This design was run with modified .lib files in place of the original ASAP7 PDK's. Gate delays, capacitances and power were changed (see the excerpt below), so these are not the results of the original ASAP7. The PDK's .lef, .gds and wire RC files are unchanged.

[config.mk]
export PLATFORM = asap7
export DESIGN_NAME = router_pkt_fifo
export DESIGN_NICKNAME = d
export VERILOG_FILES = /design/src/rtl/router_pkg.sv /design/src/rtl/router_fifo_ram.sv /design/src/rtl/router_pkt_fifo.sv
export SDC_FILE = /design/constraint.sdc
export NUM_CORES = 1
export LEC_CHECK = 0
export BC_NLDM_LIB_FILES = /design/modified/asap7sc7p5t_AO_RVT_FF_nldm_211120.lib /design/modified/asap7sc7p5t_INVBUF_RVT_FF_nldm_220122.lib /design/modified/asap7sc7p5t_OA_RVT_FF_nldm_211120.lib /design/modified/asap7sc7p5t_SIMPLE_RVT_FF_nldm_211120.lib /design/modified/asap7sc7p5t_SEQ_RVT_FF_nldm_220123.lib
export BUFFER_PORTS_ARGS = -buffer_cell BUFx4_ASAP7_75t_R
export CAP_MARGIN = 30
export CELL_PAD_IN_SITES_DETAIL_PLACEMENT = 1
export CELL_PAD_IN_SITES_GLOBAL_PLACEMENT = 1
export CORE_MARGIN = 0.75
export CORE_UTILIZATION = 40
export CORNER = BC
export CTS_CLUSTER_DIAMETER = 15
export DETAILED_ROUTE_END_ITERATION = 8
export GPL_TIMING_DRIVEN = 0
export HOLD_SLACK_MARGIN = 5.0
export PLACE_DENSITY_LB_ADDON = 0.1
export SYNTH_ARGS = -nofsm -noshare
export SYNTH_HDL_FRONTEND = slang
export SYNTH_SLANG_ARGS = --single-unit
[constraint.sdc]
# times in ps, capacitances in fF
create_clock -name clock -period 770 [get_ports clock]
set_clock_uncertainty 10 [all_clocks]
set_input_delay 154 -clock clock [delete_from_list [all_inputs] [get_ports clock]]
set_output_delay 154 -clock clock [all_outputs]
set_load 2 [all_outputs]
[src/rtl/router_pkg.sv]
// Shared constants for the router output-port FIFO: header field layout
// and a helper that pulls the payload length out of a header word.
package router_pkg;

    localparam int LEN_LSB = 2;   // LSB of payload-length field in a header
    localparam int LEN_W   = 6;   // width of payload-length field
    localparam int ADDR_W  = 2;   // destination-address field below the length

    // Payload length carried by an 8-bit header word
    function automatic logic [LEN_W-1:0] hdr_len(input logic [7:0] hdr);
        return hdr[LEN_LSB +: LEN_W];
    endfunction

endpackage

[src/rtl/router_fifo_ram.sv]
// Storage for the packet FIFO: DEPTH entries of {marker, data}, written
// synchronously and read combinationally so the top can register the word.
module router_fifo_ram #(
    parameter int WIDTH = 9,
    parameter int DEPTH = 16
) (
    input  logic                     clock,
    input  logic                     we,
    input  logic [$clog2(DEPTH)-1:0] waddr,
    input  logic [WIDTH-1:0]         wdata,
    input  logic [$clog2(DEPTH)-1:0] raddr,
    output logic [WIDTH-1:0]         rdata
);

    logic [WIDTH-1:0] mem [DEPTH];

    // Write port: contents are never cleared, pointers decide what is valid
    always_ff @(posedge clock) begin
        if (we) begin
            mem[waddr] <= wdata;
        end
    end

    assign rdata = mem[raddr];

endmodule

[src/rtl/router_pkt_fifo.sv]
// Packet-aware router output FIFO. Stores each word with its header marker,
// delivers registered read data with a valid strobe, flags the parity word
// that closes each packet, and keeps occupancy / packet / error status.
import router_pkg::*;

module router_pkt_fifo #(
    parameter int DATA_W   = 8,
    parameter int DEPTH    = 16,
    parameter int AF_LEVEL = 14,
    parameter int LEN_LSB  = router_pkg::LEN_LSB,
    parameter int LEN_W    = router_pkg::LEN_W
) (
    input  logic                     clock,
    input  logic                     reset,
    input  logic                     soft_reset,
    input  logic                     write_enb,
    input  logic                     read_enb,
    input  logic                     lfd_state,
    input  logic [DATA_W-1:0]        data_in,
    output logic                     full,
    output logic                     empty,
    output logic                     almost_full,
    output logic [$clog2(DEPTH):0]   count,
    output logic [$clog2(DEPTH):0]   pkt_count,
    output logic [DATA_W-1:0]        data_out,
    output logic                     data_valid,
    output logic                     pkt_last,
    output logic                     overflow,
    output logic                     underflow
);

    localparam int AW = $clog2(DEPTH);
    localparam int CW = AW + 1;

    logic [AW-1:0]     wr_ptr_reg;
    logic [AW-1:0]     rd_ptr_reg;
    logic [CW-1:0]     count_reg;
    logic [CW-1:0]     pkt_count_reg;
    logic [LEN_W:0]    rem_reg;
    logic [DATA_W-1:0] data_out_reg;
    logic              data_valid_reg;
    logic              pkt_last_reg;
    logic              overflow_reg;
    logic              underflow_reg;

    logic              clear;
    logic              wr_acc;
    logic              rd_acc;
    logic [DATA_W:0]   rd_word;
    logic              rd_marked;
    logic [LEN_W-1:0]  rd_len;
    logic              pkt_inc;
    logic              pkt_dec;

    assign clear     = reset | soft_reset;
    // Acceptance uses the flags from the current (pre-edge) count
    assign wr_acc    = write_enb && !full;
    assign rd_acc    = read_enb && !empty;
    assign rd_marked = rd_word[DATA_W];
    assign rd_len    = rd_word[LEN_LSB +: LEN_W];
    assign pkt_inc   = wr_acc && lfd_state;
    assign pkt_dec   = rd_acc && rd_marked;

    router_fifo_ram #(
        .WIDTH (DATA_W + 1),
        .DEPTH (DEPTH)
    ) u_ram (
        .clock (clock),
        .we    (wr_acc && !clear),
        .waddr (wr_ptr_reg),
        .wdata ({lfd_state, data_in}),
        .raddr (rd_ptr_reg),
        .rdata (rd_word)
    );

    // Pointers and occupancy
    always_ff @(posedge clock) begin
        if (clear) begin
            wr_ptr_reg <= '0;
            rd_ptr_reg <= '0;
            count_reg  <= '0;
        end else begin
            if (wr_acc) wr_ptr_reg <= wr_ptr_reg + AW'(1);
            if (rd_acc) rd_ptr_reg <= rd_ptr_reg + AW'(1);
            case ({wr_acc, rd_acc})
                2'b10:   count_reg <= count_reg + CW'(1);
                2'b01:   count_reg <= count_reg - CW'(1);
                default: count_reg <= count_reg;
            endcase
        end
    end

    // Headers queued but not yet read
    always_ff @(posedge clock) begin
        if (clear) begin
            pkt_count_reg <= '0;
        end else if (pkt_inc && !pkt_dec) begin
            pkt_count_reg <= pkt_count_reg + CW'(1);
        end else if (pkt_dec && !pkt_inc) begin
            pkt_count_reg <= pkt_count_reg - CW'(1);
        end
    end

    // Registered read data, valid strobe and end-of-packet tracking
    always_ff @(posedge clock) begin
        if (clear) begin
            data_out_reg   <= '0;
            data_valid_reg <= 1'b0;
            pkt_last_reg   <= 1'b0;
            rem_reg        <= '0;
        end else if (rd_acc) begin
            data_out_reg   <= rd_word[DATA_W-1:0];
            data_valid_reg <= 1'b1;
            if (rd_marked) begin
                // Header (re)loads payload + parity; a truncated packet just restarts
                rem_reg      <= {1'b0, rd_len} + (LEN_W+1)'(1);
                pkt_last_reg <= 1'b0;
            end else begin
                pkt_last_reg <= (rem_reg == (LEN_W+1)'(1));
                if (rem_reg != '0) rem_reg <= rem_reg - (LEN_W+1)'(1);
            end
        end else begin
            data_out_reg   <= '0;
            data_valid_reg <= 1'b0;
            pkt_last_reg   <= 1'b0;
        end
    end

    // Sticky error flags for rejected requests
    always_ff @(posedge clock) begin
        if (clear) begin
            overflow_reg  <= 1'b0;
            underflow_reg <= 1'b0;
        end else begin
            if (write_enb && full) overflow_reg  <= 1'b1;
            if (read_enb && empty) underflow_reg <= 1'b1;
        end
    end

    assign full        = (count_reg == CW'(DEPTH));
    assign empty       = (count_reg == '0);
    assign almost_full = (count_reg >= CW'(AF_LEVEL));
    assign count       = count_reg;
    assign pkt_count   = pkt_count_reg;
    assign data_out    = data_out_reg;
    assign data_valid  = data_valid_reg;
    assign pkt_last    = pkt_last_reg;
    assign overflow    = overflow_reg;
    assign underflow   = underflow_reg;

endmodule
[asap7_excerpts/config.mk]
# From asap7/config.mk (excerpt)
# The design's config.mk overrides what is set with ?=.
export DONT_USE_CELLS          = *x1p*_ASAP7* *xp*_ASAP7*
export DONT_USE_CELLS          += SDF* ICG*
export PLACE_DENSITY ?= 0.60
export MIN_ROUTING_LAYER       ?= M2
export MIN_CLK_ROUTING_LAYER   ?= M4
export MAX_ROUTING_LAYER       ?= M7
[asap7_excerpts/tech.lef]
# From asap7/lef/asap7_tech_1x_201209.lef (excerpt)
LAYER M1
  TYPE ROUTING ;
  DIRECTION VERTICAL ;
  PITCH 0.036 ;
  WIDTH 0.018 ;
END M1
LAYER M2
  TYPE ROUTING ;
  DIRECTION HORIZONTAL ;
  WIDTH 0.018 ;
  PITCH 0.045 0.036 ;
END M2
LAYER M3
  TYPE ROUTING ;
  DIRECTION VERTICAL ;
  PITCH 0.036 ;
  WIDTH 0.018 ;
END M3
LAYER M4
  TYPE ROUTING ;
  DIRECTION HORIZONTAL ;
  PITCH 0.048 ;
  WIDTH 0.024 ;
END M4
LAYER M5
  TYPE ROUTING ;
  DIRECTION VERTICAL ;
  PITCH 0.048 ;
  WIDTH 0.024 ;
END M5
LAYER M6
  TYPE ROUTING ;
  DIRECTION HORIZONTAL ;
  PITCH 0.064 ;
  WIDTH 0.032 ;
END M6
LAYER M7
  TYPE ROUTING ;
  DIRECTION VERTICAL ;
  PITCH 0.064 ;
  WIDTH 0.032 ;
  TYPE ROUTING ;
  DIRECTION VERTICAL ;
END M7
# From asap7/lef/asap7sc7p5t_28_R_1x_220121a.lef (excerpt)
SITE asap7sc7p5t
  CLASS CORE ;
  SIZE 0.054 BY 0.270 ;
END asap7sc7p5t
[asap7_excerpts/setRC.tcl]
# From asap7/setRC.tcl (excerpt)
# Resistance in kohm and capacitance in fF, per um of wire. Final timing uses extracted values instead.
set_layer_rc -layer M2 -resistance 4.62311E-02 -capacitance 1.84542E-01
set_layer_rc -layer M3 -resistance 3.63251E-02 -capacitance 1.53955E-01
set_layer_rc -layer M4 -resistance 2.03083E-02 -capacitance 1.89434E-01
set_layer_rc -layer M5 -resistance 1.93005E-02 -capacitance 1.71593E-01
set_layer_rc -layer M6 -resistance 1.18619E-02 -capacitance 1.76146E-01
set_layer_rc -layer M7 -resistance 1.25311E-02 -capacitance 1.47030E-01
set_wire_rc -signal -resistance 3.23151E-02 -capacitance 1.73323E-01
set_wire_rc -clock -resistance 5.13971E-02 -capacitance 1.44549E-01
[asap7_excerpts/modified/cells.lib]
/* modified .lib (not the original values) */
/* Excerpt of the modified library that the flow read. Cells: for some kinds of gate, the type with
   the most total area after synthesis of run 1. Some cells of the worst setup path after synthesis
   of run 1 are included. Delay tables are given for some arcs of that path, cut to the rows and
   columns near its slews and loads. Where several tables fit an arc's edges, the slowest sets its
   delay; tables that set no delay on this path are left out. The other tables are samples, cut to
   their first index points. Units and nominal conditions, the same in each file, are given once.
   Other cells, attributes and tables are omitted. */
/* /design/modified/asap7sc7p5t_AO_RVT_FF_nldm_211120.lib (modified) */
library (asap7sc7p5t_AO_RVT_FF_nldm_211120) {
  delay_model : table_lookup;
  capacitive_load_unit (1,ff);
  leakage_power_unit : "1pW";
  time_unit : "1ps";
  voltage_unit : "1V";
  nom_voltage : 0.77;
  lu_table_template (delay_template_7x7_x1) {
    variable_1 : input_net_transition;
    variable_2 : total_output_net_capacitance;
  }
  power_lut_template (power_template_7x7_x1) {
    variable_1 : input_transition_time;
    variable_2 : total_output_net_capacitance;
  }
  cell (AO21x1_ASAP7_75t_R) {
    area : 0.08748;
    leakage_power () {
      value : 154.188;
    }
    pin (Y) {
      direction : output;
      function : "(A1 * A2) + (B)";
      timing () {
        related_pin : "A1";
        timing_sense : positive_unate;
        timing_type : combinational;
        cell_rise (delay_template_7x7_x1) {
          index_1 ("5, 10, 20");
          index_2 ("0.72, 1.44");
          values ( \
            "13.413, 15.8874", \
            "14.3681, 16.8465", \
            "15.9493, 18.4731" \
          );
        }
      }
      internal_power () {
        related_pin : "B";
        when : "(!A1 * !A2)";
        rise_power (power_template_7x7_x1) {
          index_1 ("5, 10");
          index_2 ("0.72, 1.44, 2.88");
          values ( \
            "0.120826, 0.12651, 0.13144", \
            "0.115025, 0.119702, 0.124804" \
          );
        }
      }
    }
    pin (A1) {
      direction : input;
      capacitance : 0.713009;
      rise_capacitance : 0.713009;
      fall_capacitance : 0.703337;
    }
    pin (A2) {
      direction : input;
      capacitance : 0.729299;
      rise_capacitance : 0.729299;
      fall_capacitance : 0.729101;
    }
    pin (B) {
      direction : input;
      capacitance : 0.729632;
      rise_capacitance : 0.720841;
      fall_capacitance : 0.729632;
    }
  }
}
/* /design/modified/asap7sc7p5t_INVBUF_RVT_FF_nldm_220122.lib (modified) */
library (asap7sc7p5t_INVBUF_RVT_FF_nldm_211120) {
  lu_table_template (delay_template_7x7_x1) {
    variable_1 : input_net_transition;
    variable_2 : total_output_net_capacitance;
  }
  cell (BUFx2_ASAP7_75t_R) {
    area : 0.0729;
    leakage_power () {
      value : 98.2858;
    }
    pin (Y) {
      direction : output;
      function : "A";
      timing () {
        related_pin : "A";
        timing_sense : positive_unate;
        timing_type : combinational;
        cell_rise (delay_template_7x7_x1) {
          index_1 ("5, 10");
          index_2 ("1.44, 2.88");
          values ( \
            "20.0195, 23.6274", \
            "22.425, 26.0238" \
          );
        }
      }
    }
    pin (A) {
      direction : input;
      capacitance : 0.732843;
      rise_capacitance : 0.732843;
      fall_capacitance : 0.732417;
    }
  }
  cell (INVx1_ASAP7_75t_R) {
    area : 0.04374;
    leakage_power () {
      value : 48.5981;
    }
    pin (Y) {
      direction : output;
      function : "!A";
      timing () {
        related_pin : "A";
        timing_sense : negative_unate;
        timing_type : combinational;
        cell_fall (delay_template_7x7_x1) {
          index_1 ("20, 40");
          index_2 ("2.88, 5.76, 11.52");
          values ( \
            "21.1076, 31.2363, 50.62", \
            "27.4806, 40.0574, 60.1331" \
          );
        }
      }
    }
    pin (A) {
      direction : input;
      capacitance : 0.731576;
      rise_capacitance : 0.731535;
      fall_capacitance : 0.731576;
    }
  }
}
/* /design/modified/asap7sc7p5t_OA_RVT_FF_nldm_211120.lib (modified) */
library (asap7sc7p5t_OA_RVT_FF_nldm_211120) {
  lu_table_template (delay_template_7x7_x1) {
    variable_1 : input_net_transition;
    variable_2 : total_output_net_capacitance;
  }
  cell (OA211x2_ASAP7_75t_R) {
    area : 0.11664;
    leakage_power () {
      value : 121.956;
    }
    pin (Y) {
      direction : output;
      function : "(A1 * B * C) + (A2 * B * C)";
    }
    pin (A1) {
      direction : input;
      capacitance : 0.692692;
      rise_capacitance : 0.686898;
      fall_capacitance : 0.692692;
    }
    pin (A2) {
      direction : input;
      capacitance : 0.730136;
      rise_capacitance : 0.729686;
      fall_capacitance : 0.730136;
    }
    pin (B) {
      direction : input;
      capacitance : 0.559382;
      rise_capacitance : 0.559382;
      fall_capacitance : 0.550772;
    }
    pin (C) {
      direction : input;
      capacitance : 0.572494;
      rise_capacitance : 0.572494;
      fall_capacitance : 0.562102;
    }
  }
  cell (OA33x2_ASAP7_75t_R) {
    area : 0.1458;
    pin (Y) {
      direction : output;
      function : "(A1 * B1) + (A1 * B2) + (A1 * B3) + (A2 * B1) + (A2 * B2) + (A2 * B3) + (A3 * B1) + (A3 * B2) + (A3 * B3)";
      timing () {
        related_pin : "B1";
        timing_sense : positive_unate;
        timing_type : combinational;
        when : "(A1 * !A2 * !A3 * !B2 * !B3)";
        cell_rise (delay_template_7x7_x1) {
          index_1 ("40, 80");
          index_2 ("1.44, 2.88, 5.76");
          values ( \
            "57.4366, 62.7917, 71.8213", \
            "70.9965, 76.4238, 85.4317" \
          );
        }
      }
    }
    pin (A1) {
      direction : input;
      capacitance : 0.74052;
      rise_capacitance : 0.739359;
      fall_capacitance : 0.74052;
    }
    pin (A2) {
      direction : input;
      capacitance : 0.703241;
      rise_capacitance : 0.701622;
      fall_capacitance : 0.703241;
    }
    pin (A3) {
      direction : input;
      capacitance : 0.785334;
      rise_capacitance : 0.785334;
      fall_capacitance : 0.77614;
    }
    pin (B1) {
      direction : input;
      capacitance : 0.784431;
      rise_capacitance : 0.774751;
      fall_capacitance : 0.784431;
    }
    pin (B2) {
      direction : input;
      capacitance : 0.759567;
      rise_capacitance : 0.749807;
      fall_capacitance : 0.759567;
    }
    pin (B3) {
      direction : input;
      capacitance : 0.830572;
      rise_capacitance : 0.830572;
      fall_capacitance : 0.830172;
    }
  }
}
/* /design/modified/asap7sc7p5t_SIMPLE_RVT_FF_nldm_211120.lib (modified) */
library (asap7sc7p5t_SIMPLE_RVT_FF_nldm_250407) {
  lu_table_template (delay_template_7x7) {
    variable_1 : input_net_transition;
    variable_2 : total_output_net_capacitance;
  }
  power_lut_template (power_template_7x7) {
    variable_1 : input_transition_time;
    variable_2 : total_output_net_capacitance;
  }
  cell (AND2x2_ASAP7_75t_R) {
    area : 0.08748;
    cell_leakage_power : 125.204;
    leakage_power () {
      value : 125.204;
    }
    pin (Y) {
      direction : output;
      function : "(A * B)";
    }
    pin (A) {
      direction : input;
      capacitance : 0.797393;
      rise_capacitance : 0.797393;
      fall_capacitance : 0.781473;
    }
    pin (B) {
      direction : input;
      capacitance : 0.813586;
      rise_capacitance : 0.812356;
      fall_capacitance : 0.813586;
    }
  }
  cell (AND3x1_ASAP7_75t_R) {
    area : 0.08748;
    pin (Y) {
      direction : output;
      function : "(A * B * C)";
      timing () {
        related_pin : "C";
        timing_sense : positive_unate;
        timing_type : combinational;
        cell_rise (delay_template_7x7) {
          index_1 ("10, 20, 40, 80");
          index_2 ("2.88, 5.76");
          values ( \
            "32.8137, 43.3627", \
            "34.4232, 44.9917", \
            "36.8994, 47.6311", \
            "40.5706, 51.3749" \
          );
        }
      }
    }
    pin (A) {
      direction : input;
      capacitance : 0.921184;
      rise_capacitance : 0.919915;
      fall_capacitance : 0.921184;
    }
    pin (B) {
      direction : input;
      capacitance : 0.86355;
      rise_capacitance : 0.86355;
      fall_capacitance : 0.847799;
    }
    pin (C) {
      direction : input;
      capacitance : 0.910038;
      rise_capacitance : 0.910038;
      fall_capacitance : 0.893204;
    }
  }
  cell (FAx1_ASAP7_75t_R) {
    area : 0.20412;
    cell_leakage_power : 157.064;
    leakage_power () {
      value : 157.064;
    }
    pin (CON) {
      direction : output;
      function : "(!A * !B) + (!A * !CI) + (!B * !CI)";
      timing () {
        related_pin : "CI";
        timing_sense : negative_unate;
        timing_type : combinational;
        when : "(A * !B)";
        cell_fall (delay_template_7x7) {
          index_1 ("20, 40");
          index_2 ("2.88, 5.76");
          values ( \
            "37.7295, 55.9334", \
            "46.9213, 65.4195" \
          );
        }
      }
    }
    pin (SN) {
      direction : output;
      function : "(A * B * !CI) + (A * !B * CI) + (!A * B * CI) + (!A * !B * !CI)";
    }
    pin (A) {
      direction : input;
      capacitance : 2.51323;
      rise_capacitance : 2.51323;
      fall_capacitance : 2.51092;
    }
    pin (B) {
      direction : input;
      capacitance : 2.75764;
      rise_capacitance : 2.75361;
      fall_capacitance : 2.75764;
    }
    pin (CI) {
      direction : input;
      capacitance : 2.03109;
      rise_capacitance : 2.02832;
      fall_capacitance : 2.03109;
    }
  }
  cell (NAND2x1_ASAP7_75t_R) {
    area : 0.08748;
    cell_leakage_power : 89.818;
    leakage_power () {
      value : 89.818;
    }
    pin (Y) {
      direction : output;
      function : "(!A) + (!B)";
      timing () {
        related_pin : "B";
        timing_sense : negative_unate;
        timing_type : combinational;
        cell_rise (delay_template_7x7) {
          index_1 ("20, 40, 80");
          index_2 ("0.72, 1.44, 2.88");
          values ( \
            "18.9873, 24.2676, 32.6305", \
            "25.1931, 32.1111, 43.0899", \
            "34.4917, 43.6008, 57.9931" \
          );
        }
      }
    }
    pin (A) {
      direction : input;
      capacitance : 1.04661;
      rise_capacitance : 1.04661;
      fall_capacitance : 1.01395;
    }
    pin (B) {
      direction : input;
      capacitance : 1.04813;
      rise_capacitance : 1.04657;
      fall_capacitance : 1.04813;
    }
  }
  cell (NOR2x1_ASAP7_75t_R) {
    area : 0.08748;
    cell_leakage_power : 64.6808;
    leakage_power () {
      value : 64.6808;
    }
    pin (Y) {
      direction : output;
      function : "(!A * !B)";
      timing () {
        related_pin : "A";
        timing_sense : negative_unate;
        timing_type : combinational;
        cell_fall (delay_template_7x7) {
          index_1 ("80, 160, 320");
          index_2 ("0.72, 1.44");
          values ( \
            "25.2867, 30.6933", \
            "33.3726, 40.3586", \
            "44.7275, 53.8465" \
          );
        }
      }
      internal_power () {
        related_pin : "B";
        rise_power (power_template_7x7) {
          index_1 ("5, 10, 20");
          index_2 ("0.72, 1.44");
          values ( \
            "0.477877, 0.488921", \
            "0.465598, 0.474757", \
            "0.463429, 0.468076" \
          );
        }
      }
    }
    pin (A) {
      direction : input;
      capacitance : 1.1766;
      rise_capacitance : 1.13697;
      fall_capacitance : 1.1766;
    }
    pin (B) {
      direction : input;
      capacitance : 1.19253;
      rise_capacitance : 1.19253;
      fall_capacitance : 1.19041;
    }
  }
  cell (OR3x1_ASAP7_75t_R) {
    area : 0.08748;
    cell_leakage_power : 102.657;
    leakage_power () {
      value : 102.657;
    }
    pin (Y) {
      direction : output;
      function : "(A) + (B) + (C)";
      timing () {
        related_pin : "A";
        timing_sense : positive_unate;
        timing_type : combinational;
        cell_rise (delay_template_7x7) {
          index_1 ("5, 10");
          index_2 ("0.72, 1.44, 2.88");
          values ( \
            "11.2836, 13.6347, 18.0414", \
            "12.8732, 15.2272, 19.6423" \
          );
        }
      }
    }
    pin (A) {
      direction : input;
      capacitance : 0.92171;
      rise_capacitance : 0.92171;
      fall_capacitance : 0.919978;
    }
    pin (B) {
      direction : input;
      capacitance : 0.864594;
      rise_capacitance : 0.848059;
      fall_capacitance : 0.864594;
    }
    pin (C) {
      direction : input;
      capacitance : 0.911238;
      rise_capacitance : 0.89276;
      fall_capacitance : 0.911238;
    }
  }
  cell (XNOR2x2_ASAP7_75t_R) {
    area : 0.16038;
    cell_leakage_power : 316.448;
    leakage_power () {
      value : 316.448;
    }
    pin (Y) {
      direction : output;
      function : "(A * B) + (!A * !B)";
      timing () {
        related_pin : "B";
        timing_sense : negative_unate;
        timing_type : combinational;
        when : "!A";
        cell_fall (delay_template_7x7) {
          index_1 ("10, 20");
          index_2 ("1.44, 2.88");
          values ( \
            "39.413, 43.375", \
            "42.3357, 46.2998" \
          );
        }
      }
    }
    pin (A) {
      direction : input;
      capacitance : 1.19046;
      rise_capacitance : 1.18341;
      fall_capacitance : 1.19046;
    }
    pin (B) {
      direction : input;
      capacitance : 1.11577;
      rise_capacitance : 1.11577;
      fall_capacitance : 1.01004;
    }
  }
}
/* /design/modified/asap7sc7p5t_SEQ_RVT_FF_nldm_220123.lib (modified) */
library (asap7sc7p5t_SEQ_RVT_FF_nldm_220123) {
  lu_table_template (delay_template_7x7) {
    variable_1 : input_net_transition;
    variable_2 : total_output_net_capacitance;
  }
  power_lut_template (passive_power_template_7x1) {
    variable_1 : input_transition_time;
  }
  cell (DFFHQNx1_ASAP7_75t_R) {
    area : 0.2916;
    leakage_power () {
      value : 286.326;
    }
    pin (QN) {
      direction : output;
      function : "IQN";
      timing () {
        related_pin : "CLK";
        timing_sense : non_unate;
        timing_type : rising_edge;
        cell_rise (delay_template_7x7) {
          index_1 ("5, 10, 20");
          index_2 ("0.72, 1.44, 2.88, 5.76");
          values ( \
            "54.6829, 60.0796, 68.9033, 83.6722", \
            "57.231, 62.5633, 71.397, 86.1991", \
            "61.3846, 66.7845, 75.6065, 90.3779" \
          );
        }
      }
    }
    pin (CLK) {
      direction : input;
      capacitance : 0.730814;
      rise_capacitance : 0.724429;
      fall_capacitance : 0.730814;
      internal_power () {
        when : "(!D * !QN)";
        fall_power (passive_power_template_7x1) {
          index_1 ("5, 10, 20");
          values ( \
            "0.810231, 0.803691, 0.79787" \
          );
        }
      }
    }
    pin (D) {
      direction : input;
      capacitance : 0.86989;
      rise_capacitance : 0.86989;
      fall_capacitance : 0.866958;
    }
    ff (IQN,IQNN) {
      clocked_on : "CLK";
      next_state : "!D";
    }
  }
}
# results with the modified .lib
After elaboration in Yosys (flattened, before gate mapping). Memory sizes are Yosys's and may differ from the RTL's. A register that Yosys moved wholly into a read port is not among the register bits. Cells that the tools add are included.

Register bits: 37. Bits in latches: 0. RAM bits: 144. Memory bits (read-only): 0. Input bits: 14. Output and inout bits: 25. Word-level logic and storage cells: 58. Memories kept: 1.

Memories: u_ram.mem (words 16, bits a word 9, rd ports 1, clocked after memory_dff 1, wr ports 1, RTL line router_fifo_ram.sv:15) `logic [WIDTH-1:0] mem [DEPTH];`.

$add $sub $neg: 8. $mul: 0. Divide/modulo/power cells: 0. Order comparisons: 1. Equal/unequal tests: 4. Shifts and indexed selects: 0. Muxes and demuxes: 10. Bitwise gates (word level): 2. Reductions and logical operators: 22.

Operator list (count): $mux W7 (2); $add A5 B1 Y5 const B (2); $mux W5 (2); $pmux W5 S2 (1); $sub A5 B1 Y5 const B (2); $logic_and A1 B1 Y1 (9); $add A4 B1 Y4 const B (2); $mux W4 (2); $add A6 B1 Y7 const B (1); $eq A7 B1 Y1 const B (1); $reduce_bool A7 Y1 (1); $sub A7 B1 Y7 const B (1); $reduce_bool A2 Y1 (3); $eq A5 B5 Y1 const B (1); $ge A5 B4 Y1 const B (1); $logic_not A1 Y1 (5); $logic_not A5 Y1 (1); $mux W1 (3); $reduce_or A3 Y1 (1); $eq A2 B1 Y1 const B (1); $eq A2 B2 Y1 const B (1); $reduce_and A2 Y1 (1); $reduce_or A2 Y1 (1); $not A1 Y1 (1); $or A1 B1 Y1 (1).

Depth between registers and ports, before layout. Gate-level depths: netlist of run 1.

Word-level depth: 8. Depth in mapped cells: 15. Mapped depth without buffers: 13.

By module. Synthesis of run 1 repeated with hierarchy kept, for this count alone.

Cells, all modules: 995. Area, all modules: 128.158 um^2.

Modules (own cells, without submodules): router_fifo_ram (times used 1, cells each 772, area each 99.698 um^2, sequential area each 41.990 um^2); router_pkt_fifo (times used 1, cells each 223, area each 28.460 um^2, sequential area each 10.789 um^2).

Worst setup path after synthesis of run 1. No wires, ideal clock.

Path kind: register to register. Start: register (tool-made name). End: register pkt_count_reg[3], in the netlist pkt_count[3]. Library setup time: 22.5 ps. Data arrival time: 611.2 ps. Required time: 737.5 ps. Setup slack: 126.3 ps. Cell stages (with the launch flop): 14. Path buffers: 0. Period minus slack after synthesis: 643.7 ps. Cell sequence: DFFHQNx1 > INVx1 > NAND2x1 > OA33x2 > AND3x1 > NOR2x1 > INVx1 > FAx1 > FAx1 > NOR2x1 > NAND2x1 > OA21x2 > XNOR2x2 > NOR2x1.

RTL lines: end signal, assigned (RTL line router_pkt_fifo.sv:98) `pkt_count_reg <= pkt_count_reg + CW'(1);`; end signal, assigned (RTL line router_pkt_fifo.sv:100) `pkt_count_reg <= pkt_count_reg - CW'(1);`; end, declared (RTL line router_pkt_fifo.sv:38) `logic [CW-1:0] pkt_count_reg;`.

Cells and area after synthesis of run 1, for the excerpt's cell types.
Cells by type: DFFHQNx1 (count 185, area of all instances 53.946 um^2); AO21x1 (count 161, area of all instances 14.084 um^2); NOR2x1 (count 148, area of all instances 12.947 um^2); OA211x2 (count 77, area of all instances 8.981 um^2); NAND2x1 (count 90, area of all instances 7.873 um^2); INVx1 (count 108, area of all instances 4.724 um^2); BUFx2 (count 53, area of all instances 3.864 um^2); AND2x2 (count 33, area of all instances 2.887 um^2); AND3x1 (count 24, area of all instances 2.100 um^2); XNOR2x2 (count 13, area of all instances 2.085 um^2); OR3x1 (count 18, area of all instances 1.575 um^2); OA33x2 (count 10, area of all instances 1.458 um^2); FAx1 (count 4, area of all instances 0.816 um^2); other types (19) (count 69, area of all instances 7.844 um^2); all cells (count 993, area of all instances 125.184 um^2).

Cell delays on the worst setup path before layout of run 1. No wires, ideal clock.

Path kind: register to register. Launch clock arrival: 0.0 ps.

Arc by arc: DFFHQNx1 (timing arc CLK to QN, edge in and out rise to rise, input slew 0.0 ps, output load 2.51 fF, arc delay 64.2 ps); INVx1 (timing arc A to Y, edge in and out rise to fall, input slew 38.4 ps, output load 6.90 fF, arc delay 43.3 ps); NAND2x1 (timing arc A to Y, edge in and out fall to rise, input slew 58.9 ps, output load 4.10 fF, arc delay 62.8 ps); OA33x2 (timing arc B1 to Y, edge in and out rise to rise, input slew 75.6 ps, output load 2.44 fF, arc delay 73.3 ps); AND3x1 (timing arc C to Y, edge in and out rise to rise, input slew 26.9 ps, output load 5.57 fF, arc delay 45.2 ps); NOR2x1 (timing arc B to Y, edge in and out rise to fall, input slew 48.6 ps, output load 4.03 fF, arc delay 34.9 ps); INVx1 (timing arc A to Y, edge in and out fall to rise, input slew 44.7 ps, output load 2.03 fF, arc delay 27.3 ps); FAx1 (timing arc CI to CON, edge in and out rise to fall, input slew 33.5 ps, output load 4.07 fF, arc delay 51.5 ps); FAx1 (timing arc CI to CON, edge in and out fall to rise, input slew 81.0 ps, output load 2.18 fF, arc delay 64.1 ps); NOR2x1 (timing arc A to Y, edge in and out rise to fall, input slew 86.5 ps, output load 1.05 fF, arc delay 28.5 ps); NAND2x1 (timing arc B to Y, edge in and out fall to rise, input slew 32.8 ps, output load 0.81 fF, arc delay 23.8 ps); OA21x2 (timing arc B to Y, edge in and out rise to rise, input slew 32.5 ps, output load 1.12 fF, arc delay 39.8 ps); XNOR2x2 (timing arc B to Y, edge in and out rise to fall, input slew 17.4 ps, output load 1.19 fF, arc delay 40.9 ps); NOR2x1 (timing arc B to Y, edge in and out fall to rise, input slew 13.5 ps, output load 0.87 fF, arc delay 11.8 ps).

Data arrival time: 611.2 ps. Required time: 737.5 ps. Setup slack: 126.3 ps.

# results with the modified .lib
==> summary.md, run 1 <==
| Metric | Value |
|---|---|
| Status | complete, no violations |
| Final count of negative-setup-slack endpoints | 0 |
| Final Slew Violations | 0 |
| Ys async rst share | 0% |
| Setup TNS | 0 ps |
| Area of the die | 368 µm² |
| Sequential share of the synthesized area | 43.1% |
| Initial Utilization | 40.4% |
| Max reg flops | 144 |
| Post-synthesis average cell area | 0.126 µm² |
| FF+latch area | around 54 µm² |
| Most frequently used flop master after synthesis | DFFHQNx1 |
| Simple-gate share of the synthesized area | 24.1% |
| Vias in the first global route | 7812 |
| Postcts setup bufs | 0 |
| Layout cell share with drive strength beyond 1 | about 28% |
| Final count of hold timing violations | 0 |
| Clock latency on the worst-skew pair | 117 ps |
| CP Launch Type | flop |
| Iter 0 DRT Violations | about 200 |
| CTS root buf | BUFx4 |
| Psw | 0.000266 W |
| Compound-Gate Fraction of Synth Area | 21.9% |
| Final Critical Period | 732 ps |
| Critical Path End Type | flop |
| Util after Layout | 44.4% |
| Fillers | ~2k |
| Worst Path Buf+Inv | 2 |
| Hold path depth | 2 |
| Final Cycle Share | between 90 and 100% |
| Maximum VDD drop | 1.83 mV |
| Comb power frac | 14.8% |
| Worst Reg-to-Reg Cells | 13 |
| R2r endpoint | pkt_count[3] |
| Largest family of logic cells by synthesized area | simple AND/OR/NAND/NOR gates |
| Worst Hold Class | in2reg |
| Switching part of the total power | approximately 30% |
| Multi-input gate area | approximately 61 µm² |
| P&R area growth vs syn | 10.0% |
| Largest net degree at the start of global routing | 17 |
| Inserted Diodes | 0 |
| Pwr dens | 6480 mW/mm² |
| Relative slew margins | 56.5% |
| Post-DP HPWL | roughly 2.1 mm |
| Core Footprint | around 310 µm² |
| Seq pwr share | ~49% |
| CTS clock-pin slew for the worst setup and hold paths | about 30 ps |
| Global-route wire length before repair | 4.28 mm |
| Clock share of power | 36.2% |
| Slowest-stage cell, CP | NAND2x1 |
| Adder-cell share of the synthesized area | less than 1% |
| CTS tree | built |
| Die Ht | ~19 µm |
| DR DRC count | 0 |
| Max cap viols | 0 |
| TritonCTS buffer count | 17 |
| Cell Area, Synth | 125 µm² |
| TritonRoute pass-1 iters | 4 |
| Grt ovf | 0 |
| Vias per cell | 7.15 |
| CP most frequent cell | NOR2x1 |
| H-tree depth | 4 |
| Num rows | between 60 and 70 |
| WL final | 2.82 mm |
| Unique masters post-synth | 32 |
| Port bufs | 37 |
| CTS max path bufs | 2 |
| WL M4 | 146 µm |
| Via count | 8514 |
| Critical Path AT | 819 ps |
| Layout Nets | 1067 |
| Setup CP Type | reg2reg |
| Synthesized Nets | 1011 |
| Cells after Synth | slightly below 1k |
| # hold bufs at CTS | 0 |
| XOR/XNOR share of the synthesized area | 2.18% |
| Seq cells post-synth | around 190 |
| Post_cts resized | 0 |
| FMAX | 1.37 GHz |
| Crit-path max FO | 9 |
| M2 Wirelength | 1.35 mm |
| WL M3 | 1.28 mm |
| Worst hold endpoint | u_ram.mem[6][7] |
| Overall global routing resource usage | under 10% |
| Top-Level Pins | 39 |
| CP max stage delay | 85 ps |
| WL/cell | 2.37 µm |
| Slew at the pin closest to its max-slew limit | 139 ps |
| # clock sinks | 185 |
| RePlAce Congestion | 0.553 |
| CP required | 857 ps |
| Most common cell after layout, fill and taps aside | DFFHQNx1 |
| Reg-to-reg slack, setup | 38 ps |
| Die Wd | 19.2 µm |
| Internal | ~0.00063 W |
| Most frequent cells in the layout | 185 x DFFHQNx1, 161 x AO21x1, 148 x NOR2x1 |
| Hold Path Origin | data_in[7] |
| Crit-path leading delay family | simple AND/OR/NAND/NOR gates |
| RSZ-0062 raised after global routing | no |
| Post-route ant nets | 0 |
| CP cell instances | INVx1 -> NAND2x1 -> OA33x2 -> AND3x1 -> NOR2x1 -> INVx1 -> FAx1 -> FAx1 -> NOR2x1 -> NAND2x1 -> OA21x2 -> XNOR2x2 -> NOR2x1 |
| Synth Warn # | 1 |
| Leakage | 143 nW |
through the flow:
stage,instance area (µm²),total power (W),std cells,hold slack [ps],setup slack [ps]
floorplan,125,0.000563,993,58.4,126
global placement,133,0.000585,1160,60.0,49.3
detailed placement,133,0.000586,1160,60.5,43.9
CTS,138,0.000897,1191,54.5,37.6
global route,138,0.000915,1191,50.6,6.19
finish,138,0.000892,1191,56.6,37.6
worst register-to-register path, delay by kind of cell, from the launching register on:
family | cells | stage delay (ps)
buffers and inverters | 2 | 88
and+or+nand+nor | 6 | 248
AOI/OAI and AO/OA | 2 | 124
xor gates and xnor gates | 1 | 41
adders and majority gates | 2 | 123
DFF | 1 | 81
cell families (layout without fill, tap and decap cells):
kind of cell | Yosys count | after routing
AOI/OAI and AO/OA | 274 | 274
xor gates and xnor gates | 17 | 17
adders and majority gates | 4 | 4
buffers and inverters | 173 | 241
DFF | 185 | 185
and+or+nand+nor | 340 | 340
cell type report:
type / instances / share of cell area (%)
buffer: 62 / 3.74
clock buffer: 17 / 2.45
sequential: 185 / 39.2
tap: 130 / 2.75
inverter: 111 / 3.56
multi-input combinational: 635 / 44.4
clock inverter: 14 / 1.16
timing repair buffer: 37 / 2.74
worst max path at each step:
stage                         to  cells past startpoint
detailed placement  pkt_count[3]                     13
global route        pkt_count[3]                     13
global placement    pkt_count[3]                     13
CTS                 pkt_count[3]                     13
finish              pkt_count[3]                     13
floorplan           pkt_count[3]                     13
synthesized netlist by cell type, drive strengths merged, types with 2 or more instances:
cell | instances | area share (%)
OA21 | 17 | 1.4
DFFHQN | 185 | 43
OAI21 | 2 | 0.19
OA33 | 10 | 1.2
FA | 4 | 0.65
XNOR2 | 13 | 1.7
OR2 | 4 | 0.28
NAND2 | 90 | 6.3
NOR2 | 148 | 10
INV | 111 | 3.9
OA211 | 77 | 7.2
BUF | 62 | 4.1
XOR2 | 4 | 0.51
OR4 | 2 | 0.16
AOI21 | 4 | 0.37
AND4 | 17 | 1.4
OR3 | 18 | 1.3
AO21 | 161 | 11
AND3 | 25 | 1.8
AND2 | 34 | 2.4
routing by layer:
layer	share of wire, %	track usage, %	vias up
M2	48	25.0	4806
M7	0	0	-
M3	45	17.7	268
M1	-	-	3391
M4	5.2	1.78	49
M6	0	0	0
M5	1.6	2.03	0
power by group through the flow:
stage	sequential [W]	clock [W]	combinational [W]
finish	0.000437	0.000323	0.000132
global route	0.000438	0.000339	0.000138
CTS	0.000437	0.000328	0.000132
detailed placement	0.000454	0	0.000132
global placement	0.000454	0	0.000131
floorplan	0.000453	0	0.000110
Note: power is estimated with default switching activity, not from simulation.
==> run 2, diff against run 1 <==
Settings changed: CELL_PAD_IN_SITES_DETAIL_PLACEMENT 1 to 0, PLACE_DENSITY from default to 0.72, PLACE_DENSITY_LB_ADDON 0.1 to default.
# results with the modified .lib
==> run 2 against run 1 <==
Combinational power about the same. Via count down 0.83%. Final cell count unchanged. Global-route usage down 0.59 points. Sequential cell count unchanged. Critical path type unchanged.
==> summary.md, run 2 (synthesis gave the netlist of run 1 again) <==
| Metric | Value |
|---|---|
| Grt ovf | 0 (unchanged) |
| CTS tree | built |
| Top-Level Pins | 39 (unchanged) |
| H-tree depth | 4 (unchanged) |
| Port bufs | 37 (unchanged) |
| Final count of hold timing violations | 0 (unchanged) |
| CTS max path bufs | 2 (unchanged) |
| Die Wd | 19.2 µm (unchanged) |
| Final Cycle Share | 92.9% (-2.2 points) |
| CTS root buf | BUFx4 |
| Crit-path leading delay family | simple AND/OR/NAND/NOR gates |
| Final Critical Period | 716 ps (-16.7 ps) |
| Vias per cell | 7.09 (-0.83%) |
| Clock latency on the worst-skew pair | 118 ps (about the same) |
| Post-route insts no fill | 1191 (unchanged) |
| Iter 0 DRT Violations | 191 (-2.1%) |
| Core Footprint | 310 µm² (unchanged) |
| Post_cts resized | 0 (unchanged) |
| Slowest-stage cell, CP | OA33x2 |
| Relative slew margins | 54.9% (-1.6 points) |
| RSZ-0062 raised after global routing | no |
| Via count | 8443 (-0.83%) |
| Overall global routing resource usage | 8.92% (-0.59 points) |
| WL M4 | 180 µm (+23%) |
| Leakage | 143 nW (+0.30%) |
| Fin area | 139 µm² (+0.73%) |
| Setup TNS | 0 ps (unchanged) |
| Power Total | 0.000904 W (+1.4%) |
| CTS clock-pin slew for the worst setup and hold paths | 28 ps (about the same) |
| Final Slew Violations | 0 (unchanged) |
| # clock sinks | 185 (unchanged) |
| Reg-to-reg slack, setup | 54 ps (+17 ps) |
| Die Ht | 19.2 µm (unchanged) |
| Layout cell share with drive strength beyond 1 | 27.5% (-0.094 points) |
| Inserted Diodes | 0 (unchanged) |
| DR DRC count | 0 (unchanged) |
| Placed cell areas | 133 µm² (unchanged) |
| CP required | 856 ps (about the same) |
| Critical Path AT | 802 ps (-17 ps) |
| Max reg flops | 144 (unchanged) |
| # hold bufs at CTS | 0 (unchanged) |
| Vias in the first global route | 7634 (-2.3%) |
| Pwr dens | 6520 mW/mm² (+0.64%) |
| WL final | 2.65 mm (-6.2%) |
| Largest net degree at the start of global routing | 17 (unchanged) |
| Global-route wire length before repair | 4.08 mm (-4.8%) |
| CP max stage delay | 99 ps (+14 ps) |
| Initial Utilization | 40.4% (unchanged) |
| Critical Path End Type | flop |
| CP Launch Type | flop |
| TritonCTS buffer count | 17 (unchanged) |
| Setup CP Type | reg2reg |
| CP cell instances | BUFx2 -> INVx2 -> NAND2x1 -> OA33x2 -> AND3x1 -> NOR2x1 -> INVx1 -> FAx1 -> FAx1 -> NAND2x1 -> OA21x2 -> XNOR2x2 -> NOR2x1 |
| Most frequent cells in the layout | 185 x DFFHQNx1, 161 x AO21x1, 148 x NOR2x1 |
| Worst Hold Class | in2reg |
| Slew at the pin closest to its max-slew limit | 144 ps (+5.25 ps) |
| Area of the die | 368 µm² (unchanged) |
| Worst Path Buf+Inv | 3 (+1) |
| Post-route ant nets | 0 (unchanged) |
| M2 Wirelength | 1.23 mm (-9.3%) |
| RePlAce Congestion | 0.563 (+1.7%) |
| Final count of negative-setup-slack endpoints | 0 (unchanged) |
| P&R area growth vs syn | 10.8% |
| TritonRoute pass-1 iters | 4 (unchanged) |
| Status | complete, no violations |
| Fillers | 1573 (-21%) |
| Layout Nets | 1067 (unchanged) |
| Dpl cells | 1160 (unchanged) |
| Max cap viols | 0 (unchanged) |
| WL/cell | 2.22 µm (-6.2%) |
| Util after Layout | 44.8% (+0.32 points) |
| Post-DP HPWL | 1.94 mm (-7.0%) |
| Postcts setup bufs | 0 (unchanged) |
| Num rows | 65 (unchanged) |
| Most common cell after layout, fill and taps aside | DFFHQNx1 |
| Crit-path max FO | 10 (+1) |
| WL M3 | 1.20 mm (-6.0%) |
| FMAX | 1.40 GHz (+2.3%) |
| Maximum VDD drop | 2.25 mV (+23%) |
-- run 2: path summary, 6_finish.rpt --
kind / start / to / cells past startpoint
max: flop / pkt_count[3] / 13
min: data_in[7] / u_ram.mem[7][7] / 2
max reg2reg: flop / pkt_count[3] / 13
min reg2reg: u_ram.mem[1][4] / u_ram.mem[1][4] / 2
-- run 2: power by group --
group | switching, W | leakage, nW | internal [W] | total, W
registers | 0.0000114 | 48.0 | 0.000425 | 0.000437
clock network | 0.000193 | 5.40 | 0.000143 | 0.000336
logic | 0.0000705 | 89.8 | 0.0000606 | 0.000131
total | 0.000275 | 143 | 0.000629 | 0.000904
-- run 2: layout make-up --
type                       instances  area, µm²  area share (%)
tap                              130       3.79            2.73
clock inverter                    14       2.61            1.88
multi-input combinational        635       61.2            44.1
timing repair buffer              37       3.78            2.72
buffer                            62       5.15            3.71
inverter                         111       4.90            3.53
clock buffer                      17       3.37            2.43
sequential                       185       53.9            38.9
-- run 2: metal layers --
layer | share of wire (%) | up-vias | GRT usage, %
M1 | - | 3391 | -
M2 | 46 | 4661 | 23.3
M3 | 45 | 346 | 16.6
M4 | 6.8 | 45 | 1.93
M5 | 1.5 | 0 | 1.75
M6 | 0 | 0 | 0
M7 | 0 | - | 0
-- run 2: through the flow --
stage,hold WS (ps),worst slack [ps]
final,56.5,54.4
after global routing,51.3,22.5
after CTS,54.8,54.2
after detailed placement,60.2,59.1
after global placement,60.2,61.6
after floorplan,58.4,126
==> run 3, diff against run 2 <==
Settings changed: CELL_PAD_IN_SITES_DETAIL_PLACEMENT 0 to default, CELL_PAD_IN_SITES_GLOBAL_PLACEMENT 1 to default, PLACE_DENSITY 0.72 to 0.61.
# results with the modified .lib
==> run 3 against run 2 <==
Combinational power is essentially flat. Register-to-register slack lost 16 ps. First-iteration DRC count grew 2.1%. Worst setup slack lost 16 ps. Critical endpoint unchanged. Largest power group unchanged. Highest routed layer unchanged.
==> summary.md, run 3 (synthesis gave the netlist of run 1 again) <==
| Metric | Value |
|---|---|
| Setup CP Type | reg2reg |
| H-tree depth | 4 (unchanged) |
| Core Footprint | 310 µm² (unchanged) |
| Max cap viols | 0 (unchanged) |
| M4 Use GR | 2.07% (+0.14 points) |
| Power Total | 0.000932 W (+3.1%) |
| Global-route wire length before repair | 4.05 mm (-0.78%) |
| Clock latency on the worst-skew pair | 121 ps (+3 ps) |
| Setup TNS | 0 ps (unchanged) |
| CTS tree | built |
| Via count | 8575 (+1.6%) |
| CTS max path bufs | 2 (unchanged) |
| Inserted Diodes | 0 (unchanged) |
| # clock sinks | 185 (unchanged) |
| Grt ovf | 0 (unchanged) |
| Final Slew Violations | 0 (unchanged) |
| Final Critical Period | 731 ps (+15.7 ps) |
| Status | complete, no violations |
| Post-route ant nets | 0 (unchanged) |
| TritonCTS buffer count | 17 (unchanged) |
| RePlAce Congestion | 0.562 (about the same) |
| Die Wd | 19.2 µm (unchanged) |
| CP Launch Type | flop |
| GRT Max-Usage Layer | M2 |
| FMAX | 1.37 GHz (-2.2%) |
| Final count of hold timing violations | 0 (unchanged) |
| Iter 0 DRT Violations | 195 (+2.1%) |
| Layout cell share with drive strength beyond 1 | 27.7% (+0.16 points) |
| Most common cell after layout, fill and taps aside | DFFHQNx1 |
| CTS clock-pin slew for the worst setup and hold paths | 30 ps (+2 ps) |
| Worst Path Buf+Inv | 2 (-1) |
| Multi-input gate area | 61.2 µm² (unchanged) |
| Pwr dens | 6660 mW/mm² (+2.2%) |
| DR DRC count | 0 (unchanged) |
| Vias per cell | 7.19 (+1.5%) |
| Vias in the first global route | 7484 (-2.0%) |
| Final Cycle Share | 95.0% (+2.0 points) |
| # hold bufs at CTS | 0 (unchanged) |
| Final count of negative-setup-slack endpoints | 0 (unchanged) |
| WL/cell | 2.22 µm (about the same) |
| Post-DP HPWL | 1.93 mm (-0.46%) |
| Leakage | 144 nW (+0.60%) |
| CP max stage delay | 85 ps (-14 ps) |
| Relative slew margins | 55.9% (+1.0 points) |
| Critical Path AT | 817 ps (+16 ps) |
| Crit-path leading delay family | simple AND/OR/NAND/NOR gates |
| CP most frequent cell | NOR2x1 |
| M2 Wirelength | 1.19 mm (-2.9%) |
| WHS | 53.8 ps (-2.73 ps) |
| CP cell instances | INVx1 -> NAND2x1 -> OA33x2 -> AND3x1 -> NOR2x1 -> INVx1 -> FAx1 -> FAx1 -> NOR2x1 -> NAND2x1 -> OA21x2 -> XNOR2x2 -> NOR2x1 |
| Largest net degree at the start of global routing | 19 (+2) |
| Fillers | 1532 (-2.6%) |
| WL final | 2.65 mm (unchanged) |
| WL M4 | 205 µm (+14%) |
| Layout Nets | 1067 (unchanged) |
| Initial Utilization | 40.4% (unchanged) |
| Worst setup margin | 38.7 ps (-15.7 ps) |
| WL M3 | 1.21 mm (+0.58%) |
| Num rows | 65 (unchanged) |
| Slew at the pin closest to its max-slew limit | 141 ps (-3.23 ps) |
| Port bufs | 37 (unchanged) |
| Most frequent cells in the layout | 185 x DFFHQNx1, 161 x AO21x1, 148 x NOR2x1 |
| Crit-path max FO | 9 (-1) |
| Overall global routing resource usage | 8.85% (-0.066 points) |
| Top-Level Pins | 39 (unchanged) |
| Postcts setup bufs | 0 (unchanged) |
| CTS root buf | BUFx4 |
| Area of the die | 368 µm² (unchanged) |
| P&R area growth vs syn | 11.8% |
| Grt M3 use | 16.6% (+0.025 points) |
| Die Ht | 19.2 µm (unchanged) |
| Slowest-stage cell, CP | NAND2x1 |
| Post_cts resized | 0 (unchanged) |
| CP required | 856 ps (about the same) |
| RSZ-0062 raised after global routing | no |
| Maximum VDD drop | 1.90 mV (-15%) |
| Critical Path End Type | flop |
| FF+latch area | 53.9 µm² (unchanged) |
| Post-route insts no fill | 1192 (+0.084%) |
| Dpl ws | 52.1 ps (-7.03 ps) |
| GR Layer Usage M2 | 22.8% (-0.56 points) |
| Max reg flops | 144 (unchanged) |
| Dpl cells | 1160 (unchanged) |
| TritonRoute pass-1 iters | 4 (unchanged) |
| Worst Hold Class | in2reg |
run 3: through the flow:
step                area, µm²  utilization (%)
finish                    140             45.1
global placement          133             42.8
floorplan                 125                -
global route              140             45.1
detailed placement        133             42.8
CTS                       140             45.1
run 3: cell type report:
class | count | area share, %
inverter | 111 | 3.50
clock buffer | 17 | 2.41
clock inverter | 15 | 2.71
sequential | 185 | 38.6
tap | 130 | 2.71
multi-input combinational | 635 | 43.7
timing repair buffer | 37 | 2.70
buffer | 62 | 3.68
run 3: path summary, 6_finish.rpt:
| path | slack, ps | depth (start not counted) | endpoint | startpoint |
|---|---|---|---|---|
| setup reg to reg | 39 | 13 | pkt_count[3] | flop |
| hold / removal | 54 | 2 | u_ram.mem[6][7] | data_in[7] |
| setup / recovery | 39 | 13 | pkt_count[3] | flop |
| hold reg to reg | 62 | 2 | u_ram.mem[1][3] | u_ram.mem[1][3] |
run 3: power by group:
part	internal [W]	switching, W	leakage, nW
Sequential	0.000426	0.0000115	48.0
Combinational	0.0000606	0.0000703	89.8
Clock	0.000151	0.000213	6.25
run 3: per-layer routing:
layer	vias up	share of wire [%]
M6	0	0
M5	0	1.5
M1	3392	-
M3	402	46
M4	49	7.7
M2	4732	45
M7	-	0
